The PDK used here is IHP SG13G2 with a modified .lib file: the timing, capacitance and power values were changed, while the .lef, .gds and wire RC files are unchanged. All results below are for the modified .lib, and differ from what the original PDK gives.

**config.mk**
```make
export PLATFORM = ihp-sg13g2
export DESIGN_NAME = ahb3lite_arbiter_2m
export DESIGN_NICKNAME = d
export VERILOG_FILES = /design/src/rtl/ahb3lite_pkg.sv /design/src/rtl/ahb3lite_arb_rr2.sv /design/src/rtl/ahb3lite_arbiter_2m.sv
export SDC_FILE = /design/constraint.sdc
export NUM_CORES = 1
export LEC_CHECK = 0
export BUFFER_PORTS_ARGS = -buffer_cell sg13g2_buf_2
export CAP_MARGIN = 10
export CORE_MARGIN = 35
export CORE_UTILIZATION = 40
export CTS_BUF_LIST = sg13g2_buf_8
export DETAILED_ROUTE_END_ITERATION = 6
export GPL_TIMING_DRIVEN = 0
export LIB_FILES = /design/modified/sg13g2_stdcell_typ_1p20V_25C.lib
export PLACE_DENSITY = 0.89
export SLEW_MARGIN = 25
export SYNTH_ARGS = -nofsm -noshare
export SYNTH_HDL_FRONTEND = slang
export SYNTH_SLANG_ARGS = --single-unit
```
**constraint.sdc**
```tcl
create_clock -name HCLK -period 1.49 [get_ports HCLK]
set_input_delay 0.149 -clock HCLK [delete_from_list [all_inputs] [get_ports HCLK]]
set_output_delay 0.149 -clock HCLK [all_outputs]
set_load 0.005 [all_outputs]
```
**src/rtl/ahb3lite_pkg.sv**
```systemverilog
// Shared AHB3-Lite types for the two-master arbiter: transfer/burst encodings,
// arbiter FSM states and the fixed-burst length decode.
package ahb3lite_pkg;

  typedef enum logic [1:0] {
    IDLE   = 2'b00,
    BUSY   = 2'b01,
    NONSEQ = 2'b10,
    SEQ    = 2'b11
  } HTRANS_state;

  typedef enum logic [2:0] {
    SINGLE = 3'd0,
    INCR   = 3'd1,
    WRAP4  = 3'd2,
    INCR4  = 3'd3,
    WRAP8  = 3'd4,
    INCR8  = 3'd5,
    WRAP16 = 3'd6,
    INCR16 = 3'd7
  } HBURST_Type;

  typedef enum logic [1:0] {
    ARB_IDLE         = 2'd0,
    ARB_OWN          = 2'd1,
    ARB_LOCKED_BURST = 2'd2
  } arb_state;

  localparam int BEAT_CNT_W = 5;

  // Zero means the burst has no fixed length (SINGLE or INCR).
  function automatic logic [BEAT_CNT_W-1:0] burst_beats(input HBURST_Type burst);
    logic [BEAT_CNT_W-1:0] beats;
    case (burst)
      WRAP4, INCR4:   beats = BEAT_CNT_W'(4);
      WRAP8, INCR8:   beats = BEAT_CNT_W'(8);
      WRAP16, INCR16: beats = BEAT_CNT_W'(16);
      default:        beats = '0;
    endcase
    return beats;
  endfunction

endpackage

```
**src/rtl/ahb3lite_arb_rr2.sv**
```systemverilog
// Two-way round-robin decision: picks the next owner from the current requests
// and remembers who was granted last so ties alternate.
module ahb3lite_arb_rr2
  import ahb3lite_pkg::*;
(
  input  logic       clk,
  input  logic       rst,
  input  logic [1:0] req,
  input  logic       arb_en,
  output logic [1:0] grant
);

  logic last_q, last_d;

  always_comb begin
    grant  = 2'b00;
    last_d = last_q;
    case (req)
      2'b11:   grant = last_q ? 2'b01 : 2'b10;
      2'b01:   grant = 2'b01;
      2'b10:   grant = 2'b10;
      default: grant = 2'b00;
    endcase
    if (arb_en && (grant != 2'b00)) begin
      last_d = grant[1];
    end
  end

  // last starts at 1 so master 0 wins the first tie after reset.
  always_ff @(posedge clk) begin
    if (rst) begin
      last_q <= 1'b1;
    end else begin
      last_q <= last_d;
    end
  end

endmodule

```
**src/rtl/ahb3lite_arbiter_2m.sv**
```systemverilog
// Two-master AHB3-Lite arbiter: grant FSM with fixed-burst locking and an INCR
// hold limit, plus the address-phase and data-phase multiplexers to the slave.
module ahb3lite_arbiter_2m
  import ahb3lite_pkg::*;
#(
  parameter int MAX_HOLD = 16,
  parameter int NUM_M    = 2
) (
  input  logic                   HCLK,
  input  logic                   HRESET,
  input  logic [NUM_M-1:0]       M_HBUSREQ,
  input  logic [NUM_M-1:0][31:0] M_HADDR,
  input  logic [NUM_M-1:0][1:0]  M_HTRANS,
  input  logic [NUM_M-1:0][2:0]  M_HBURST,
  input  logic [NUM_M-1:0][2:0]  M_HSIZE,
  input  logic [NUM_M-1:0]       M_HWRITE,
  input  logic [NUM_M-1:0][31:0] M_HWDATA,
  output logic [NUM_M-1:0]       HGRANT,
  output logic                   HMASTER,
  output logic [31:0]            HADDR,
  output logic [1:0]             HTRANS,
  output logic [2:0]             HBURST,
  output logic [2:0]             HSIZE,
  output logic                   HWRITE,
  output logic [31:0]            HWDATA,
  input  logic                   HREADYOUT,
  output logic                   HREADY,
  output logic [1:0]             dbg_state
);

  localparam int HOLD_W = $clog2(MAX_HOLD + 1);
  localparam logic [HOLD_W-1:0] HOLD_MAX  = HOLD_W'(MAX_HOLD);
  localparam logic [HOLD_W-1:0] HOLD_LAST = HOLD_W'(MAX_HOLD - 1);

  arb_state                state_q, state_d;
  logic [NUM_M-1:0]        hgrant_q, hgrant_d;
  logic                    hmaster_q, hmaster_d;
  logic                    downer_q, downer_d;
  logic [BEAT_CNT_W-1:0]   beat_cnt_q, beat_cnt_d;
  logic [HOLD_W-1:0]       incr_cnt_q, incr_cnt_d;

  HTRANS_state own_trans;
  HBURST_Type  own_burst;
  logic        own_req, other_req;
  logic        accepted, lock_start, final_beat, hold_hit, release_own, arb_pt;
  logic [1:0]  rr_grant;

  ahb3lite_arb_rr2 u_rr (
    .clk    (HCLK),
    .rst    (HRESET),
    .req    (M_HBUSREQ),
    .arb_en (arb_pt),
    .grant  (rr_grant)
  );

  always_comb begin
    own_trans = HTRANS_state'(M_HTRANS[hmaster_q]);
    own_burst = HBURST_Type'(M_HBURST[hmaster_q]);
    own_req   = M_HBUSREQ[hmaster_q];
    other_req = M_HBUSREQ[~hmaster_q];

    // BUSY is deliberately excluded: it neither counts as a beat nor releases the bus.
    accepted    = HREADYOUT && (state_q != ARB_IDLE) &&
                  ((own_trans == NONSEQ) || (own_trans == SEQ));
    lock_start  = (state_q == ARB_OWN) && accepted && (own_trans == NONSEQ) &&
                  (burst_beats(own_burst) != '0);
    final_beat  = (state_q == ARB_LOCKED_BURST) && accepted &&
                  (beat_cnt_q == BEAT_CNT_W'(1));
    hold_hit    = accepted && (own_burst == INCR) && (incr_cnt_q >= HOLD_LAST) && other_req;
    release_own = (own_trans == IDLE) || !own_req || hold_hit ||
                  (accepted && (own_trans == NONSEQ) && (own_burst == SINGLE));

    arb_pt = 1'b0;
    case (state_q)
      ARB_IDLE:         arb_pt = HREADYOUT;
      ARB_OWN:          arb_pt = HREADYOUT && !lock_start && release_own;
      ARB_LOCKED_BURST: arb_pt = final_beat;
      default:          arb_pt = HREADYOUT;
    endcase
  end

  always_comb begin
    state_d    = state_q;
    hgrant_d   = hgrant_q;
    hmaster_d  = hmaster_q;
    downer_d   = downer_q;
    beat_cnt_d = beat_cnt_q;
    incr_cnt_d = incr_cnt_q;

    if (HREADYOUT) begin
      downer_d = hmaster_q;
    end

    // The NONSEQ that opens a fixed burst is itself the first beat.
    if (lock_start) begin
      state_d    = ARB_LOCKED_BURST;
      beat_cnt_d = burst_beats(own_burst) - BEAT_CNT_W'(1);
    end else if ((state_q == ARB_LOCKED_BURST) && accepted) begin
      beat_cnt_d = beat_cnt_q - BEAT_CNT_W'(1);
    end

    if ((state_q == ARB_OWN) && accepted && (own_burst == INCR) && (incr_cnt_q != HOLD_MAX)) begin
      incr_cnt_d = incr_cnt_q + HOLD_W'(1);
    end

    if (arb_pt) begin
      hgrant_d = rr_grant;
      if (rr_grant != hgrant_q) begin
        incr_cnt_d = '0;
      end
      if (rr_grant == 2'b00) begin
        state_d = ARB_IDLE;
      end else begin
        state_d   = ARB_OWN;
        hmaster_d = rr_grant[1];
      end
    end
  end

  // Reset wins over everything, including a burst in flight.
  always_ff @(posedge HCLK) begin
    if (HRESET) begin
      state_q    <= ARB_IDLE;
      hgrant_q   <= '0;
      hmaster_q  <= 1'b0;
      downer_q   <= 1'b0;
      beat_cnt_q <= '0;
      incr_cnt_q <= '0;
    end else begin
      state_q    <= state_d;
      hgrant_q   <= hgrant_d;
      hmaster_q  <= hmaster_d;
      downer_q   <= downer_d;
      beat_cnt_q <= beat_cnt_d;
      incr_cnt_q <= incr_cnt_d;
    end
  end

  always_comb begin
    HGRANT    = hgrant_q;
    HMASTER   = hmaster_q;
    HADDR     = (hgrant_q != '0) ? M_HADDR[hmaster_q] : 32'h0;
    HTRANS    = (hgrant_q != '0) ? M_HTRANS[hmaster_q] : IDLE;
    HBURST    = M_HBURST[hmaster_q];
    HSIZE     = M_HSIZE[hmaster_q];
    HWRITE    = M_HWRITE[hmaster_q];
    HWDATA    = M_HWDATA[downer_q];
    HREADY    = HREADYOUT;
    dbg_state = state_q;
  end

endmodule

```
**ihp-sg13g2_excerpts/config.mk**
```make
# Some lines of ihp-sg13g2/config.mk
# A value set with ?= is a default, which the design's own settings replace.
export DONT_USE_CELLS += \
sg13g2_lgcp_1 \
sg13g2_sighold \
sg13g2_slgcp_1 \
sg13g2_dfrbp_2
export CORE_MARGIN ?= 17.5
export PLACE_DENSITY ?= 0.65
export MIN_ROUTING_LAYER    ?= Metal2
export MAX_ROUTING_LAYER    ?= Metal5
```
**ihp-sg13g2_excerpts/tech.lef**
```lef
# Some lines of ihp-sg13g2/lef/sg13g2_tech.lef
LAYER Metal1
  TYPE ROUTING ;
  DIRECTION HORIZONTAL ;
  PITCH 0.42 ;
  WIDTH 0.16 ;
END Metal1
LAYER Metal2
  TYPE ROUTING ;
  DIRECTION VERTICAL ;
  PITCH 0.48 ;
  WIDTH 0.20 ;
END Metal2
LAYER Metal3
  TYPE ROUTING ;
  DIRECTION HORIZONTAL ;
  PITCH 0.42 ;
  WIDTH 0.20 ;
END Metal3
LAYER Metal4
  TYPE ROUTING ;
  DIRECTION VERTICAL ;
  PITCH 0.48 ;
  WIDTH 0.20 ;
END Metal4
LAYER Metal5
  TYPE ROUTING ;
  DIRECTION HORIZONTAL ;
  PITCH 0.42 ;
  WIDTH 0.20 ;
END Metal5
# Some lines of ihp-sg13g2/lef/sg13g2_stdcell.lef
SITE CoreSite
  CLASS CORE ;
  SIZE 0.48 BY 3.78 ;
END CoreSite
```
**ihp-sg13g2_excerpts/setRC.tcl**
```tcl
# Some lines of ihp-sg13g2/setRC.tcl
# Resistance in kohm and capacitance in pF, per um of wire. Final timing uses extracted values instead.
set_layer_rc -layer Metal2 -resistance 2.53519E-03 -capacitance 1.69121E-04
set_layer_rc -layer Metal3 -resistance 1.54329E-03 -capacitance 1.82832E-04
set_layer_rc -layer Metal4 -resistance 6.31424E-04 -capacitance 1.66454E-04
set_layer_rc -layer Metal5 -resistance 6.84051E-04 -capacitance 8.57431E-05
set_wire_rc -signal -resistance 2.07259E-03 -capacitance 1.73072E-04
set_wire_rc -clock -resistance 2.48603E-03 -capacitance 1.44812E-04
```
**ihp-sg13g2_excerpts/modified/cells.lib**
```liberty
/* modified .lib (not the original values) */
/* Excerpt of the modified library that the flow read. Cells: for some kinds of gate, the type with
   the most total area after synthesis of run 1. It also covers part of the worst setup path after
   synthesis of run 1. Delay tables are given for some arcs of that path, cut to the rows and
   columns near its slews and loads. Of an arc's conditions, only those that set its delay on the
   path are kept. Further tables are examples, with their first few index points only. Everything
   else is left out. */
/* /design/modified/sg13g2_stdcell_typ_1p20V_25C.lib (modified) */
library (sg13g2_stdcell_typ_1p20V_25C) {
  delay_model : table_lookup;
  capacitive_load_unit (1,pf);
  leakage_power_unit : "1pW";
  time_unit : "1ns";
  voltage_unit : "1V";
  input_threshold_pct_fall : 50;
  input_threshold_pct_rise : 50;
  nom_voltage : 1.2;
  output_threshold_pct_fall : 50;
  output_threshold_pct_rise : 50;
  slew_lower_threshold_pct_fall : 20;
  slew_lower_threshold_pct_rise : 20;
  slew_upper_threshold_pct_fall : 80;
  slew_upper_threshold_pct_rise : 80;
  power_lut_template (POWER_7x7ds1) {
    variable_1 : input_transition_time;
    variable_2 : total_output_net_capacitance;
  }
  lu_table_template (TIMING_DELAY_7x7ds1) {
    variable_1 : input_net_transition;
    variable_2 : total_output_net_capacitance;
  }
  power_lut_template (passive_POWER_7x1ds1) {
    variable_1 : input_transition_time;
  }
  cell (sg13g2_a21oi_1) {
    area : 9.072;
    cell_leakage_power : 136.228;
    pin (Y) {
      direction : "output";
      function : "!((A1*A2)+B1)";
      max_capacitance : 0.3;
      internal_power () {
        related_pin : "B1";
        rise_power (POWER_7x7ds1) {
          index_1 ("0.0186, 0.0966, 0.174");
          index_2 ("0.001, 0.0234, 0.039");
          values ( \
            "0.00156539, 0.00187772, 0.00184891", \
            "0.0015239, 0.00170401, 0.00173753", \
            "0.0016314, 0.00165057, 0.00169211" \
          );
        }
      }
    }
    pin (A1) {
      direction : "input";
      capacitance : 0.00367698;
      rise_capacitance : 0.00364282;
      fall_capacitance : 0.00371114;
    }
    pin (A2) {
      direction : "input";
      capacitance : 0.00372038;
      rise_capacitance : 0.0037769;
      fall_capacitance : 0.00366386;
    }
    pin (B1) {
      direction : "input";
      capacitance : 0.00351151;
      rise_capacitance : 0.00359754;
      fall_capacitance : 0.0034255;
    }
  }
  cell (sg13g2_a21oi_2) {
    area : 14.5152;
    pin (Y) {
      direction : "output";
      function : "!((A1*A2)+B1)";
      max_capacitance : 0.6;
      timing () {
        related_pin : "A2";
        timing_sense : negative_unate;
        timing_type : combinational;
        cell_rise (TIMING_DELAY_7x7ds1) {
          index_1 ("0.0186, 0.0966, 0.174");
          index_2 ("0.001, 0.0468");
          values ( \
            "0.0617044, 0.224725", \
            "0.0950438, 0.264816", \
            "0.114387, 0.298496" \
          );
        }
      }
    }
    pin (A1) {
      direction : "input";
      capacitance : 0.00709191;
      rise_capacitance : 0.00702489;
      fall_capacitance : 0.00715891;
    }
    pin (A2) {
      direction : "input";
      capacitance : 0.00741794;
      rise_capacitance : 0.00752906;
      fall_capacitance : 0.00730682;
    }
    pin (B1) {
      direction : "input";
      capacitance : 0.00688093;
      rise_capacitance : 0.00705361;
      fall_capacitance : 0.00670824;
    }
  }
  cell (sg13g2_a221oi_1) {
    area : 14.5152;
    pin (Y) {
      direction : "output";
      function : "!((A1*A2)+(B1*B2)+C1)";
      max_capacitance : 0.3;
      timing () {
        related_pin : "A2";
        timing_sense : negative_unate;
        timing_type : combinational;
        when : "(A1 * B1 * !B2 * !C1)";
        cell_rise (TIMING_DELAY_7x7ds1) {
          index_1 ("0.0186, 0.0966");
          index_2 ("0.001, 0.0234, 0.039");
          values ( \
            "0.143531, 0.385118, 0.551166", \
            "0.180154, 0.423262, 0.58956" \
          );
        }
      }
    }
    pin (A1) {
      direction : "input";
      capacitance : 0.00361919;
      rise_capacitance : 0.00358832;
      fall_capacitance : 0.00365006;
    }
    pin (A2) {
      direction : "input";
      capacitance : 0.00366301;
      rise_capacitance : 0.00372193;
      fall_capacitance : 0.00360411;
    }
    pin (B1) {
      direction : "input";
      capacitance : 0.00356793;
      rise_capacitance : 0.00355778;
      fall_capacitance : 0.00357808;
    }
    pin (B2) {
      direction : "input";
      capacitance : 0.00368512;
      rise_capacitance : 0.003764;
      fall_capacitance : 0.00360625;
    }
    pin (C1) {
      direction : "input";
      capacitance : 0.0034842;
      rise_capacitance : 0.00357871;
      fall_capacitance : 0.00338968;
    }
  }
  cell (sg13g2_and2_1) {
    area : 9.072;
    cell_leakage_power : 136.234;
    pin (X) {
      direction : "output";
      function : "(A*B)";
      max_capacitance : 0.3;
      timing () {
        related_pin : "A";
        timing_sense : positive_unate;
        timing_type : combinational;
        cell_rise (TIMING_DELAY_7x7ds1) {
          index_1 ("0.0186, 0.0966, 0.174");
          index_2 ("0.001, 0.0234");
          values ( \
            "0.0444193, 0.0905049", \
            "0.0659864, 0.112724", \
            "0.0801394, 0.127431" \
          );
        }
      }
    }
    pin (A) {
      direction : "input";
      capacitance : 0.00282224;
      rise_capacitance : 0.00282425;
      fall_capacitance : 0.00282022;
    }
    pin (B) {
      direction : "input";
      capacitance : 0.00281509;
      rise_capacitance : 0.00287434;
      fall_capacitance : 0.00275584;
    }
  }
  cell (sg13g2_buf_1) {
    area : 7.2576;
    cell_leakage_power : 123.555;
    pin (X) {
      direction : "output";
      function : "A";
      max_capacitance : 0.3;
    }
    pin (A) {
      direction : "input";
      capacitance : 0.00183335;
      rise_capacitance : 0.00185711;
      fall_capacitance : 0.00180958;
    }
  }
  cell (sg13g2_buf_4) {
    area : 14.5152;
    pin (X) {
      direction : "output";
      function : "A";
      max_capacitance : 1.2;
      timing () {
        related_pin : "A";
        timing_sense : positive_unate;
        timing_type : combinational;
        cell_fall (TIMING_DELAY_7x7ds1) {
          index_1 ("0.0186, 0.0966");
          index_2 ("0.001, 0.0936, 0.156");
          values ( \
            "0.0530779, 0.107649, 0.13775", \
            "0.0848683, 0.140297, 0.170531" \
          );
        }
      }
    }
    pin (A) {
      direction : "input";
      capacitance : 0.00299874;
      rise_capacitance : 0.00312595;
      fall_capacitance : 0.00287154;
    }
  }
  cell (sg13g2_dfrbpq_1) {
    area : 48.9888;
    cell_leakage_power : 413.518;
    pin (Q) {
      direction : "output";
      function : "IQ";
      max_capacitance : 0.3;
      timing () {
        related_pin : "CLK";
        timing_sense : non_unate;
        timing_type : rising_edge;
        cell_fall (TIMING_DELAY_7x7ds1) {
          index_1 ("0.0186, 0.0966");
          index_2 ("0.001, 0.0234");
          values ( \
            "0.141942, 0.192389", \
            "0.176542, 0.227105" \
          );
        }
      }
    }
    pin (CLK) {
      direction : "input";
      capacitance : 0.00307434;
      rise_capacitance : 0.00329598;
      fall_capacitance : 0.00281577;
      internal_power () {
        rise_power (passive_POWER_7x1ds1) {
          index_1 ("0.0186, 0.0966, 0.174");
          values ( \
            "0.0108259, 0.0104473, 0.0104732" \
          );
        }
      }
    }
    pin (D) {
      direction : "input";
      capacitance : 0.00157578;
      rise_capacitance : 0.00156458;
      fall_capacitance : 0.00158699;
    }
    pin (RESET_B) {
      direction : "input";
      capacitance : 0.00564619;
      rise_capacitance : 0.00565721;
      fall_capacitance : 0.005637;
    }
    ff (IQ,IQN) {
      clear : "RESET_B'";
      clocked_on : "CLK";
      next_state : "D";
    }
  }
  cell (sg13g2_inv_1) {
    area : 5.4432;
    cell_leakage_power : 41.5821;
    pin (Y) {
      direction : "output";
      function : "!(A)";
      max_capacitance : 0.3;
      timing () {
        related_pin : "A";
        timing_sense : negative_unate;
        timing_type : combinational;
        cell_rise (TIMING_DELAY_7x7ds1) {
          index_1 ("0.0186, 0.0966, 0.174");
          index_2 ("0.001, 0.0234, 0.039");
          values ( \
            "0.0205647, 0.0848969, 0.128137", \
            "0.0398334, 0.127379, 0.172342", \
            "0.0494593, 0.16103, 0.211237" \
          );
        }
      }
    }
    pin (A) {
      direction : "input";
      capacitance : 0.00263805;
      rise_capacitance : 0.00268566;
      fall_capacitance : 0.00259045;
    }
  }
  cell (sg13g2_mux2_1) {
    area : 18.144;
    cell_leakage_power : 270.973;
    pin (X) {
      direction : "output";
      function : "(!S*A0)+(S*A1)";
      max_capacitance : 0.3;
      timing () {
        related_pin : "A0";
        timing_sense : positive_unate;
        timing_type : combinational;
        cell_rise (TIMING_DELAY_7x7ds1) {
          index_1 ("0.0186, 0.0966");
          index_2 ("0.001, 0.0234, 0.039");
          values ( \
            "0.0521009, 0.0986729, 0.127947", \
            "0.0755211, 0.122313, 0.15165" \
          );
        }
      }
      internal_power () {
        related_pin : "S";
        rise_power (POWER_7x7ds1) {
          index_1 ("0.0186, 0.0966, 0.174");
          index_2 ("0.001, 0.0234");
          values ( \
            "0.00980291, 0.010214", \
            "0.00970426, 0.0100945", \
            "0.00967057, 0.00998431" \
          );
        }
      }
    }
    pin (A0) {
      direction : "input";
      capacitance : 0.00319763;
      rise_capacitance : 0.00324646;
      fall_capacitance : 0.00314879;
    }
    pin (A1) {
      direction : "input";
      capacitance : 0.0033173;
      rise_capacitance : 0.00336594;
      fall_capacitance : 0.00326867;
    }
    pin (S) {
      direction : "input";
      capacitance : 0.00580786;
      rise_capacitance : 0.00586108;
      fall_capacitance : 0.00575463;
    }
  }
  cell (sg13g2_nand2b_1) {
    area : 9.072;
    cell_leakage_power : 93.8911;
    pin (Y) {
      direction : "output";
      function : "!(!A_N*B)";
      max_capacitance : 0.3;
    }
    pin (A_N) {
      direction : "input";
      capacitance : 0.00181617;
      rise_capacitance : 0.0018404;
      fall_capacitance : 0.00179193;
    }
    pin (B) {
      direction : "input";
      capacitance : 0.00245055;
      rise_capacitance : 0.00254641;
      fall_capacitance : 0.0023547;
    }
  }
  cell (sg13g2_nand3b_1) {
    area : 12.7008;
    pin (Y) {
      direction : "output";
      function : "!(!A_N*B*C)";
      max_capacitance : 0.3;
      timing () {
        related_pin : "A_N";
        timing_sense : positive_unate;
        timing_type : combinational;
        cell_fall (TIMING_DELAY_7x7ds1) {
          index_1 ("0.0186, 0.0966");
          index_2 ("0.001, 0.0234");
          values ( \
            "0.0571111, 0.160543", \
            "0.0807817, 0.184228" \
          );
        }
      }
    }
    pin (A_N) {
      direction : "input";
      capacitance : 0.00180027;
      rise_capacitance : 0.00182454;
      fall_capacitance : 0.001776;
    }
    pin (B) {
      direction : "input";
      capacitance : 0.0024082;
      rise_capacitance : 0.00249382;
      fall_capacitance : 0.00232258;
    }
    pin (C) {
      direction : "input";
      capacitance : 0.00242177;
      rise_capacitance : 0.00252003;
      fall_capacitance : 0.00232351;
    }
  }
  cell (sg13g2_nor2b_1) {
    area : 9.072;
    cell_leakage_power : 88.5754;
    pin (Y) {
      direction : "output";
      function : "!(A+!B_N)";
      max_capacitance : 0.3;
    }
    pin (A) {
      direction : "input";
      capacitance : 0.00251419;
      rise_capacitance : 0.00257775;
      fall_capacitance : 0.00245064;
    }
    pin (B_N) {
      direction : "input";
      capacitance : 0.0019487;
      rise_capacitance : 0.00197467;
      fall_capacitance : 0.00192274;
    }
  }
  cell (sg13g2_nor4_1) {
    area : 10.8864;
    pin (Y) {
      direction : "output";
      function : "!(A+B+C+D)";
      max_capacitance : 0.3;
      timing () {
        related_pin : "A";
        timing_sense : negative_unate;
        timing_type : combinational;
        cell_fall (TIMING_DELAY_7x7ds1) {
          index_1 ("0.0966, 0.174");
          index_2 ("0.001, 0.0234");
          values ( \
            "0.0633282, 0.13074", \
            "0.0844858, 0.167984" \
          );
        }
      }
    }
    pin (A) {
      direction : "input";
      capacitance : 0.0025686;
      rise_capacitance : 0.00253906;
      fall_capacitance : 0.00259814;
    }
    pin (B) {
      direction : "input";
      capacitance : 0.00258258;
      rise_capacitance : 0.00257473;
      fall_capacitance : 0.00259042;
    }
    pin (C) {
      direction : "input";
      capacitance : 0.0025562;
      rise_capacitance : 0.00256811;
      fall_capacitance : 0.00254429;
    }
    pin (D) {
      direction : "input";
      capacitance : 0.00243603;
      rise_capacitance : 0.00251504;
      fall_capacitance : 0.00235703;
    }
  }
  cell (sg13g2_o21ai_1) {
    area : 9.072;
    cell_leakage_power : 146.902;
    pin (Y) {
      direction : "output";
      function : "!((A1+A2)*B1)";
      max_capacitance : 0.3;
      timing () {
        related_pin : "A1";
        timing_sense : negative_unate;
        timing_type : combinational;
        cell_rise (TIMING_DELAY_7x7ds1) {
          index_1 ("0.0186, 0.0966, 0.174");
          index_2 ("0.001, 0.0234");
          values ( \
            "0.0621626, 0.207973", \
            "0.0886739, 0.23811", \
            "0.105912, 0.263901" \
          );
        }
      }
    }
    pin (A1) {
      direction : "input";
      capacitance : 0.00343898;
      rise_capacitance : 0.00353346;
      fall_capacitance : 0.0033445;
    }
    pin (A2) {
      direction : "input";
      capacitance : 0.00340741;
      rise_capacitance : 0.00359809;
      fall_capacitance : 0.00321673;
    }
    pin (B1) {
      direction : "input";
      capacitance : 0.00327382;
      rise_capacitance : 0.00336561;
      fall_capacitance : 0.00318203;
    }
  }
  cell (sg13g2_or4_1) {
    area : 14.5152;
    cell_leakage_power : 99.2872;
    pin (X) {
      direction : "output";
      function : "(A+B+C+D)";
      max_capacitance : 0.3;
      timing () {
        related_pin : "A";
        timing_sense : positive_unate;
        timing_type : combinational;
        cell_fall (TIMING_DELAY_7x7ds1) {
          index_1 ("0.0186, 0.0966");
          index_2 ("0.001, 0.0234");
          values ( \
            "0.240359, 0.352547", \
            "0.274138, 0.386298" \
          );
        }
      }
    }
    pin (A) {
      direction : "input";
      capacitance : 0.00289839;
      rise_capacitance : 0.00291314;
      fall_capacitance : 0.00288364;
    }
    pin (B) {
      direction : "input";
      capacitance : 0.00279681;
      rise_capacitance : 0.00283612;
      fall_capacitance : 0.00275751;
    }
    pin (C) {
      direction : "input";
      capacitance : 0.00276012;
      rise_capacitance : 0.00281721;
      fall_capacitance : 0.00270303;
    }
    pin (D) {
      direction : "input";
      capacitance : 0.00266816;
      rise_capacitance : 0.00278496;
      fall_capacitance : 0.00255137;
    }
  }
  cell (sg13g2_tiehi) {
    area : 7.2576;
    cell_leakage_power : 40.0656;
    pin (L_HI) {
      direction : "output";
      function : "1";
    }
  }
  cell (sg13g2_xnor2_1) {
    area : 14.5152;
    cell_leakage_power : 190.872;
    pin (Y) {
      direction : "output";
      function : "!(A^B)";
      max_capacitance : 0.3;
      timing () {
        related_pin : "A";
        timing_sense : non_unate;
        timing_type : combinational;
        cell_rise (TIMING_DELAY_7x7ds1) {
          index_1 ("0.0186, 0.0966");
          index_2 ("0.001, 0.0234");
          values ( \
            "0.0364454, 0.124898", \
            "0.0548983, 0.146451" \
          );
        }
      }
    }
    pin (A) {
      direction : "input";
      capacitance : 0.00455365;
      rise_capacitance : 0.00458053;
      fall_capacitance : 0.00452677;
    }
    pin (B) {
      direction : "input";
      capacitance : 0.00412153;
      rise_capacitance : 0.00413878;
      fall_capacitance : 0.00410428;
    }
  }
}
```
The following results are with the modified .lib, not the original.
[Yosys cells after proc, flatten, opt, wreduce, memory -nomap -nowiden]
Cells that the tools add are included.
Storage, ports and cells
  output and inout port bits: 79
  logic and storage cells: 100
  bits in registers: 17
  input port bits: 151
Cells by class
  bitwise gates (word level): 2
  equality and inequality tests: 17
  muxes and demuxes: 31
  add/sub/neg operators: 3
  reduce and logical (&&, ||, !) cells: 36
  order comparisons: 4
Operator list (number)
  $mux W32: 5
  $mux W5: 6
  $logic_and A1 B1 Y1: 17
  $pmux W5 S3: 1
  $eq A3 B3 Y1 const B: 4
  $mux W2: 6
  $mux W3: 4
  $eq A2 B2 Y1 const B: 5
  $reduce_bool A2 Y1: 5
  $sub A5 B1 Y5 const B: 2
  $mux W1: 7
  $eq A3 B2 Y1 const B: 2
  $lt A1 B2 Y1 const B: 3
  $pmux W2 S3: 1
  $reduce_or A2 Y1: 3
  $add A5 B1 Y5 const B: 1
  $eq A5 B1 Y1 const B: 1
  $ge A5 B4 Y1 const B: 1
  $ne A5 B5 Y1 const B: 1
  $reduce_bool A5 Y1: 1
  $eq A2 B1 Y1 const B: 2
  $logic_not A2 Y1: 2
  $logic_or A1 B1 Y1: 4
  $eq A3 B1 Y1 const B: 1
  6 further kinds: 8

[Depth between registers and ports, before layout]
Gate-level depths: netlist of run 1.
  depth in word-level cells: 13
  mapped depth: 8
  mapped depth without buffers: 6

[Hierarchy]
A second synthesis of run 1 with hierarchy kept.
Unflattened totals
  cell total of the unflattened synthesis: 297
  area total of the unflattened synthesis: 3804.8 µm²
Modules (own cells, without submodules)
  ahb3lite_arbiter_2m: cells an instance 288, instances 1, area each 3681.4 µm², sequential area each 783.8 µm²
  ahb3lite_arb_rr2: cells an instance 9, instances 1, area each 123.4 µm², sequential area each 49.0 µm²

[Worst setup path before layout of run 1]
OpenSTA, ideal clock, no wires.
  path kind: register to register
  start: register hmaster_q, in the netlist HMASTER
  end: register hgrant_q[0], in the netlist HGRANT[0]
  setup time: 0.118 ns
  cell stages (with the launch flop): 8
  clock period less this slack: 1.265 ns
  path slack: 0.225 ns
  data required time: 1.372 ns
  arrival: 1.148 ns
  path buffers: 1
  path through: dfrbpq_1 -> nand3b_1 -> a221oi_1 -> nor4_1 -> or4_1 -> buf_4 -> a21o_1 -> a21oi_2
Between the ends
  word-level cells in the longest chain between the ends: 12
  elaborated cells on any way between the ends: 44
  classes of those cells: eq/ne (9); mux (10); reduce/logical (25)
Ends and longest elaborated chain
  start: declaration: RTL line ahb3lite_arbiter_2m.sv:37  | logic hmaster_q, hmaster_d;
  start signal: assignment: RTL line ahb3lite_arbiter_2m.sv:132  | hmaster_q <= hmaster_d;
  parallel branches: the longest is 11 deep, another holds $pmux W5 S3
  $pmux W1 S2 *: RTL line ahb3lite_arbiter_2m.sv:74  | case (state_q)
  end signal: assignment: RTL line ahb3lite_arbiter_2m.sv:131  | hgrant_q <= hgrant_d;
  end: declaration: RTL line ahb3lite_arbiter_2m.sv:36  | logic [NUM_M-1:0] hgrant_q, hgrant_d;
Mark *: on every way between the ends. The select of a mux whose other input is x is not followed.
A chain may end at the register's enable or synchronous reset.

[Worst setup path after layout of run 1]
Same ends and word-level chain as after synthesis.

[The excerpt's cells in the synthesized netlist of run 1]
Instances and area
  dfrbpq_1: number 17, area 832.8 µm²
  mux2_1: number 42, area 762.0 µm²
  a21oi_1: number 40, area 362.9 µm²
  nand2b_1: number 40, area 362.9 µm²
  buf_1: number 18, area 130.6 µm²
  nor2b_1: number 9, area 81.6 µm²
  a221oi_1: number 5, area 72.6 µm²
  xnor2_1: number 5, area 72.6 µm²
  and2_1: number 7, area 63.5 µm²
  inv_1: number 10, area 54.4 µm²
  o21ai_1: number 6, area 54.4 µm²
  a21oi_2: number 3, area 43.5 µm²
  nor4_1: number 4, area 43.5 µm²
  buf_4: number 2, area 29.0 µm²
  or4_1: number 1, area 14.5 µm²
  nand3b_1: number 1, area 12.7 µm²
  tiehi: number 1, area 7.3 µm²
  other types (12): number 88, area 762.0 µm²
  all cells: number 299, area 3763.0 µm²

[Worst setup path after synthesis of run 1, arc by arc]
OpenSTA, ideal clock, no wires.
Start of the path
  path kind: register to register
  launch clock arrival: 0.0000 ns
Arc by arc
  dfrbpq_1: arc CLK -> Q, transitions rise -> fall, slew at the input 0.0000 ns, load 0.0197 pF, cell delay 0.1758 ns
  nand3b_1: arc A_N -> Y, transitions fall -> fall, slew at the input 0.0626 ns, load 0.0099 pF, cell delay 0.1117 ns
  a221oi_1: arc A2 -> Y, transitions fall -> rise, slew at the input 0.0811 ns, load 0.0025 pF, cell delay 0.1896 ns
  nor4_1: arc A -> Y, transitions rise -> fall, slew at the input 0.1242 ns, load 0.0081 pF, cell delay 0.0940 ns
  or4_1: arc A -> X, transitions fall -> fall, slew at the input 0.0641 ns, load 0.0029 pF, cell delay 0.2694 ns
  buf_4: arc A -> X, transitions fall -> fall, slew at the input 0.0542 ns, load 0.0247 pF, cell delay 0.0816 ns
  a21o_1: arc A2 -> X, transitions fall -> fall, slew at the input 0.0295 ns, load 0.0073 pF, cell delay 0.1489 ns
  a21oi_2: arc A2 -> Y, transitions fall -> rise, slew at the input 0.0487 ns, load 0.0016 pF, cell delay 0.0766 ns
At the end point
  arrival: 1.1476 ns
  data required time: 1.3724 ns
  path slack: 0.2248 ns

The following results are with the modified .lib, not the original.
==> results of run 1 <==
-- final cells by class --
cell class	instances	area share (%)
Clock inverter	3	0.2609
Sequential cell	17	13.33
Buffer	21	2.696
Tie cell	17	1.971
Clock buffer	5	1.884
Inverter	10	0.8696
Multi-Input combinational cell	250	43.36
Timing Repair Buffer	249	35.62
-- tightest hold or removal path: cells and delay by family --
family        cells  cell delay [ps]
buf+inv           2              130
simple gates      1               50
-- registers in the layout, summed over array words and instances, names as in the netlist --
name and cells:
incr_cnt_q 5, HGRANT 2, HMASTER 1, downer_q 1, dbg_state 2, u_rr.last_q 1
beat_cnt_q 5
-- how the worst max path moves through the flow --
| stage | start | end | depth (start not counted) | slack (ps) |
|---|---|---|---|---|
| floorplan | HMASTER | HGRANT[0] | 7 | 220 |
| global route | HMASTER | dbg_state[0] | 9 | 5 |
| finish | HMASTER | HGRANT[0] | 7 | 40 |
| global placement | HMASTER | incr_cnt_q[3] | 8 | 20 |
| detailed placement | HMASTER | incr_cnt_q[0] | 10 | -240 |
| CTS | HMASTER | incr_cnt_q[3] | 11 | 20 |
-- per-layer routing --
| metal | vias to the layer above | track usage, % |
|---|---|---|
| Metal5 | - | 0 |
| Metal4 | 0 | 0 |
| Metal3 | 86 | 16.23 |
| Metal2 | 1471 | 20.15 |
| Metal1 | 1571 | - |
-- metrics by stage --
step / power (mW) / cell area (um2)
3_5_place_dp: 1.334 / 6071
2_1_floorplan: 0.9478 / 3879
4_1_cts: 1.759 / 6231
5_1_grt: 1.839 / 6260
6_report: 1.757 / 6260
3_3_place_gp: 1.295 / 5948
-- logic make-up (layout without fill, tap and decap cells) --
| logic type | count (synthesis) | in the layout |
|---|---|---|
| xor+xnor | 7 | 7 |
| flops | 17 | 17 |
| mux | 42 | 42 |
| buf+inv | 31 | 288 |
| simple gates | 143 | 143 |
| compound gates | 58 | 58 |
| other cells | 1 | 17 |
-- power by group through the flow --
stage | clock (mW) | combinational [mW] | sequential [mW]
3_3_place_gp | 0 | 0.651 | 0.645
4_1_cts | 0.422 | 0.696 | 0.641
5_1_grt | 0.442 | 0.753 | 0.644
6_report | 0.413 | 0.701 | 0.642
2_1_floorplan | 0 | 0.306 | 0.642
3_5_place_dp | 0 | 0.689 | 0.646
-- cells in the final DEF (no fill, tap or decap), types with 6 or more instances in the layout --
cell type | Yosys | routed
inv_1 | 10 | 13
nand2b_1 | 40 | 40
buf_1 | 18 | 34
nor3_1 | 8 | 8
buf_2 | 1 | 234
and2_1 | 7 | 7
nand2_1 | 46 | 46
mux2_1 | 42 | 42
nor2b_1 | 9 | 9
tiehi | 1 | 17
a21oi_1 | 40 | 40
o21ai_1 | 6 | 6
nor2_1 | 9 | 8
dfrbpq_1 | 17 | 16
-- what timing repair did --
item | 4_1_cts | 5_1_grt
gates resized for setup | 3 | 2
pin swaps | 1 | 4
setup buffers | 1 | 3
setup endpoints to repair | 8 | 12
==> qor.yml, run 1 <==
p_int_mw: 1.301
power_frac_clock_pct: 23.5
switching_share_pct: 25.94
antenna_found_initial: 0
port_buffers: 228
finalWorstSetupSlack_ps: 37.32
grt_max_degree: 9
std_cell_rows: 24
die_area_um2: 27890
routed_wl_um: 19990
critPathBufInv: 1
holdPathEnd: "beat_cnt_q[4]"
yosysMostFrequentCell: "nand2_1"
end_kind: "flop"
drt_iter0_drc: 210
slew_headroom_pct: 88.54
yosys-top-cells-area: "dfrbpq_1 (22%), mux2_1 (20%), a21oi_1 (9.6%)"
cp_slowest_stage_delay_ps: 280
clock_sinks: 17
syn_to_final_growth_pct: 66.35
vias: 3128
r2r_slack_ps: 40
pre_cts_ws_ps: -237.7
reg2reg_to: "HGRANT[0]"
die_height_um: 167.0
synth_comb_area_leader: "simple AND/OR/NAND/NOR gates"
drv_slew: 0
nFillCells: 492
synth-simple-area-share_pct: 33.32
power_density_nw_per_um2: 280.6
seq_area_um2: 834.6
cts_made_buffers: 5
period_share_pct: 97.50
cap_violations: 0
synth_compound_area_share_pct: 15.48
initial_core_util_pct: 42.99
ctsHoldBuffers: 0
min_path_cells: 3
hold_class: "in -> reg"
crit_fanout: 7
yosys.area.top_type_share_pct: 22.13
design.portCount: 230
grt_pass1_wl_um: 26730
cts_root_buffer: "buf_8"
htreeDepth: 2
wl_metal4_um: 567
clock.fmax_ghz: 0.6884
die_w_um: 167.0
peakVddDrop_uv: 4629
first_pass_iters: 4
ys_warn_count: 1
finalWeightedCongestion: 0.6862
dp_hpwl_um: 18250
synth_area_leader_cell: "dfrbpq_1"
grt-ovfl-total: 0
p_sw_uw: 455.7
taps: 0
rr_worst_depth: 7
power_leakage_nw: 163.4
nets: 722
yosys-top-cells-count: "nand2_1 (46), mux2_1 (42), a21oi_1 (40), nand2b_1 (40), buf_1 (18)"
crit_family: "simple AND/OR/NAND/NOR gates"
critPathArrivalTime_ps: 1450
synth-seq-cells: 17
drive_gt1_share_pct: 43.18
drtAntennaViolNets: 0
drv_fanout: 0
multiInputGateArea_um2: 2714
core_um2: 8753
dp_cells: 560
muxShareOfSynthArea_pct: 20.25
wirelength_metal2_um: 9326
fin_tns_setup_ps: 0
startpoint_type: "flop"
cts_tree: "done"
skew_ps: 3.275
wl_per_cell_um: 34.94
via_per_inst: 5.469
seq_power_share_pct: 36.6
timing.rr.start: "HMASTER"
grt_pass1_vias: 2977
fin_crit_ps: 1453
dr.max_layer_used: "Metal4"
setup_violations: 0
yosys.cell_types.count: 29
ys_seq_area_share_pct: 22.13
synth-main-ff-cell: "dfrbpq_1"
clkSlewWorstSetupHoldPaths_ps: 20
min_from: "HRESET"
netlist_area_um2: 3763
postSynthCellCount: 299
path_cells: "nand3b_1 -> a221oi_1 -> nor4_2 -> or4_1 -> buf_4 -> a21o_1 -> a21oi_2"
avgSynthCellArea_um2: 12.59
antennaDiodeCount: 0
whs_ps: 253.0
worstSetupPathType: "reg -> reg"
grt_use_total_pct: 9.008
worst_slew_pin_slew_ps: 287.4
timing.final.hold_violations: 0
status: "completed"
cts_buffer_depth: 2
metal3_wirelength_um: 10090
clk_latency_ps: 110
synth_xor_area_share_pct: 2.700
required_ps: 1490
fin_util_pct: 71.52
grt_setup_unrepaired: "no"
drc_errors: 0
fin_cells: 572
comb_power_share_pct: 39.9
crit_slowest_cell: "a221oi_1"
Power figures use the tool's default switching activity.
==> inputs of run 2 (changes only) <==
--- a/config.mk
+++ b/config.mk
@@ -5,15 +5,15 @@
 export SDC_FILE = /design/constraint.sdc
 export NUM_CORES = 1
 export LEC_CHECK = 0
-export BUFFER_PORTS_ARGS = -buffer_cell sg13g2_buf_2
 export CAP_MARGIN = 10
 export CORE_MARGIN = 35
-export CORE_UTILIZATION = 40
+export CORE_UTILIZATION = 55
 export CTS_BUF_LIST = sg13g2_buf_8
 export DETAILED_ROUTE_END_ITERATION = 6
+export DONT_BUFFER_PORTS = 1
 export GPL_TIMING_DRIVEN = 0
 export LIB_FILES = /design/modified/sg13g2_stdcell_typ_1p20V_25C.lib
-export PLACE_DENSITY = 0.89
+export PLACE_DENSITY = 0.77
 export SLEW_MARGIN = 25
 export SYNTH_ARGS = -nofsm -noshare
 export SYNTH_HDL_FRONTEND = slang
The following results are with the modified .lib, not the original.
==> qor.yml, run 2 (same netlist as run 1, synthesis figures left out) <==
status: "completed"
hold_class: "in -> reg"
drv_slew: 0
reg2reg_to: "u_rr.last_q"
drt_iter0_drc: 137
min_from: "HRESET"
grt_use_total_pct: 8.834
startpoint_type: "flop"
antenna_found_initial: 0
syn_to_final_growth_pct: 12.54
layout_common_cells: "nand2_1 (46), mux2_1 (42), nand2b_1 (40), a21oi_1 (40), buf_1 (37)"
wl_metal4_um: 643
critPathBufInv: 2
layout_commonest_cell: "nand2_1"
crit_slowest_cell: "or4_1"
grt_pass1_wl_um: 21290
crit_family: "compound AO/OA/AOI/OAI gates"
crit_path_frequent_cell: "a221oi_1"
cp_slowest_stage_delay_ps: 280
initial_core_util_pct: 57.42
min_path_cells: 2
seq_power_share_pct: 43.2
clkSlewWorstSetupHoldPaths_ps: 20
place_area_um2: 3988
end_kind: "flop"
timing.rr.start: "HMASTER"
dp_cells: 330
wl_per_cell_um: 47.92
design.portCount: 230
via_per_inst: 6.572
peakVddDrop_uv: 2535
drtAntennaViolNets: 0
fin_crit_ps: 1408
dp_hpwl_um: 15120
nFillCells: 380
largest_registers: "beat_cnt_q (5), incr_cnt_q (5)"
grt_pass1_vias: 2150
first_pass_iters: 4
port_buffers: 0
cts_buffer_depth: 2
clock.fmax_ghz: 0.7103
path_cells: "nor3_2 -> a21o_1 -> a221oi_1 -> buf_2 -> or4_1 -> buf_8 -> a21oi_2 -> a221oi_1"
grt-ovfl-total: 0
p_int_mw: 1.110
taps: 0
antennaDiodeCount: 0
final_area_um2: 4235
switching_share_pct: 25.87
cp-startpoint: "HMASTER"
required_ps: 1480
std_cell_rows: 21
skew_ps: 2.158
ctsHoldBuffers: 0
cts_tree: "done"
drc_errors: 0
timing.final.hold_violations: 0
drv_fanout: 0
setup_violations: 0
finalWeightedCongestion: 0.7589
critPathArrivalTime_ps: 1390
cap_violations: 0
core_um2: 6554
crit_fanout: 7
wirelength_metal2_um: 7318
rr_worst_depth: 8
r2r_slack_ps: 80
nets: 496
worstSetupPathType: "reg -> reg"
holdPathEnd: "beat_cnt_q[4]"
fin_cells: 346
power_leakage_nw: 123.6
worst_slew_pin_slew_ps: 244.0
fin_util_pct: 64.62
period_share_pct: 94.49
die_w_um: 152.7
die_area_um2: 23320
power_frac_clock_pct: 27.5
htreeDepth: 2
power_density_nw_per_um2: 353.5
routed_wl_um: 16580
slew_headroom_pct: 90.27
clk_latency_ps: 110
drive_gt1_share_pct: 5.491
cts_made_buffers: 5
cts_root_buffer: "buf_8"
vias: 2274
die_height_um: 152.7
grt_setup_unrepaired: "yes"
p_sw_uw: 387.2
metal3_wirelength_um: 8579
finalWorstSetupSlack_ps: 82.09
clock_sinks: 17
pre_cts_ws_ps: -299.2
comb_power_share_pct: 29.3
grt_max_degree: 11
run 2: through the flow:
stage / total power, mW / hold slack [ps] / TNS (ps)
finish: 1.497 / 171.5 / 0
global route: 1.561 / 174.9 / -29.26
detailed placement: 1.067 / 277.8 / -1817
global placement: 1.042 / 279.6 / -177.6
CTS: 1.490 / 167.0 / 0
floorplan: 0.9478 / 262.2 / 0
run 2: how the worst max path moves through the flow:
stage	to	slack, ps	depth (start not counted)
detailed placement	incr_cnt_q[2]	-300	10
global route	u_rr.last_q	-20	8
CTS	incr_cnt_q[3]	8	11
floorplan	HGRANT[0]	220	7
global placement	incr_cnt_q[3]	-30	8
finish	u_rr.last_q	80	8
run 2: worst reg2reg max path, stage by stage (launching register included):
cell	delay [ps]
dfrbpq_2	210
nor3_2	100
a21o_1	170
a221oi_1	130
buf_2	100
or4_1	280
buf_8	90
a21oi_2	100
a221oi_1	120
run 2: final cells by class:
cell class                 instances  area, um2  share of cell area (%)
multi-input combinational        250       2722                   64.27
sequential                        17      834.6                   19.71
buffer                            21      186.9                   4.413
timing repair buffer              23      179.6                   4.242
tie                               17      123.4                   2.913
clock buffer                       5      117.9                   2.785
inverter                          10      54.43                   1.285
clock inverter                     3      16.33                  0.3856
run 2: what timing repair did:
item,CTS,global route
pin swaps,2,6
setup buffers,3,3
setup endpoints to repair,9,9
gates resized for setup,3,6
cloned,0,0
run 2: power groups by stage:
| stage | Sequential [mW] | Clock (mW) | Combinational (mW) |
|---|---|---|---|
| 2_1_floorplan | 0.642 | 0 | 0.306 |
| 3_3_place_gp | 0.649 | 0 | 0.394 |
| 3_5_place_dp | 0.650 | 0 | 0.417 |
| 4_1_cts | 0.646 | 0.419 | 0.425 |
| 5_1_grt | 0.649 | 0.438 | 0.474 |
| 6_report | 0.646 | 0.412 | 0.438 |
run 2: routing by layer:
layer / part of all wire [%] / GRT usage [%]
Metal2: 44 / 19.11
Metal3: 52 / 16.01
Metal4: 3.9 / 0.3927
Metal5: 0.22 / 0.07519
==> inputs of run 3 (changes only) <==
--- a/config.mk
+++ b/config.mk
@@ -6,14 +6,13 @@
 export NUM_CORES = 1
 export LEC_CHECK = 0
 export CAP_MARGIN = 10
-export CORE_MARGIN = 35
-export CORE_UTILIZATION = 55
+export CORE_UTILIZATION = 40
 export CTS_BUF_LIST = sg13g2_buf_8
 export DETAILED_ROUTE_END_ITERATION = 6
 export DONT_BUFFER_PORTS = 1
 export GPL_TIMING_DRIVEN = 0
 export LIB_FILES = /design/modified/sg13g2_stdcell_typ_1p20V_25C.lib
-export PLACE_DENSITY = 0.77
+export PLACE_DENSITY = 0.6
 export SLEW_MARGIN = 25
 export SYNTH_ARGS = -nofsm -noshare
 export SYNTH_HDL_FRONTEND = slang
The following results are with the modified .lib, not the original.
==> qor.yml, run 3 (same netlist as run 1, synthesis figures left out) <==
status: "completed"
die_area_um2: 17420
fin_tns_setup_ps: 0
cp.depth: 7
cts_root_buffer: "buf_8"
power_mw: 1.487
layout_commonest_cell: "nand2_1"
cap_violations: 0
design.portCount: 230
nets: 497
grt-ovfl-total: 0
rr_worst_depth: 7
worst_slew_pin_slew_ps: 272.0
core_um2: 9117
slew_headroom_pct: 89.15
die_w_um: 132.0
grt_setup_unrepaired: "no"
routed_wl_um: 12830
crit_slowest_cell: "or4_1"
antennaDiodeCount: 0
port_buffers: 0
place_area_um2: 3988
finalWeightedCongestion: 0.6826
wl_metal4_um: 438
wirelength_metal2_um: 6237
taps: 0
drc_errors: 0
die_height_um: 132.0
clock_sinks: 17
htreeDepth: 2
first_pass_iters: 4
grt_pass1_vias: 2047
peakVddDrop_uv: 3113
clock.fmax_ghz: 0.7025
drtAntennaViolNets: 0
min_path_cells: 2
power_density_nw_per_um2: 350.4
whs_ps: 172.1
metal3_wirelength_um: 6154
grt_max_degree: 11
drive_gt1_share_pct: 5.476
cts_buffer_depth: 2
dp_hpwl_um: 11430
cts_tree: "done"
fin_crit_ps: 1423
drv_slew: 0
initial_core_util_pct: 41.27
largest_registers: "beat_cnt_q (5), incr_cnt_q (5)"
cp_slowest_stage_delay_ps: 300
final_area_um2: 4242
clk_latency_ps: 110
worstSetupPathType: "reg -> reg"
end_kind: "flop"
hold_class: "in -> reg"
clkSlewWorstSetupHoldPaths_ps: 20
period_share_pct: 95.53
grt_pass1_wl_um: 17520
via_per_inst: 6.415
startpoint_type: "flop"
syn_to_final_growth_pct: 12.73
timing.final.hold_violations: 0
critPathBufInv: 1
skew_ps: 3.625
setup_violations: 0
cts_made_buffers: 5
antenna_found_initial: 0
wl_per_cell_um: 36.97
crit_fanout: 7
std_cell_rows: 25
drv_fanout: 0
critPathArrivalTime_ps: 1420
drt_iter0_drc: 103
required_ps: 1490
vias: 2226
crit_family: "simple AND/OR/NAND/NOR gates"
grt_use_total_pct: 9.284
layout_common_cells: "nand2_1 (46), mux2_1 (42), nand2b_1 (40), a21oi_1 (40), buf_1 (38)"
power_leakage_nw: 234.3
path_cells: "nand3b_1 -> a221oi_1 -> nor4_2 -> or4_1 -> buf_8 -> a21o_1 -> a21oi_2"
-- run 3: per-layer routing --
metal   GRT usage [%]  vias up  part of all wire [%]
Metal4              0        0                   3.4
Metal2          22.72     1042                    49
Metal5              0        -                     0
Metal1              -     1119                     -
Metal3          15.31       65                    48
-- run 3: what timing repair did --
| item | 4_1_cts | 5_1_grt |
|---|---|---|
| setup endpoints to repair | 9 | 8 |
| setup buffers | 1 | 6 |
| gates resized for setup | 3 | 6 |
| hold buffers | 0 | 0 |
| cloned | 0 | 0 |
| pin swaps | 1 | 4 |
-- run 3: metrics by stage --
stage	util [%]	std cells	setup slack (ps)
after detailed placement	43.74	330	-266.3
after global placement	42.55	315	-45.87
after global routing	46.53	347	3.824
after CTS	45.47	339	7.729
after floorplan	-	315	224.8
final	46.53	347	66.54
-- run 3: worst paths after layout --
kind	from	end	slack, ps
worst min register to register	beat_cnt_q[4]	beat_cnt_q[4]	280
worst max-delay path	HMASTER	HGRANT[0]	70
worst max register to register	HMASTER	HGRANT[0]	70
worst min-delay path	HRESET	beat_cnt_q[4]	170
-- run 3: layout make-up --
type                       instances  area (um2)
clock buffer                       5       117.9
sequential                        17       834.6
multi-input combinational        250        2722
fill                             581        4875
tie                               17       123.4
buffer                            21       186.9
inverter                          10       54.43
timing repair buffer              24       186.9
clock inverter                     3       16.33
-- run 3: power breakdown --
group	switching (mW)	total [mW]	internal [mW]
Sequential	0.0162	0.645	0.628
Combinational	0.224	0.425	0.201
Clock	0.136	0.417	0.281
Total	0.376	1.49	1.11
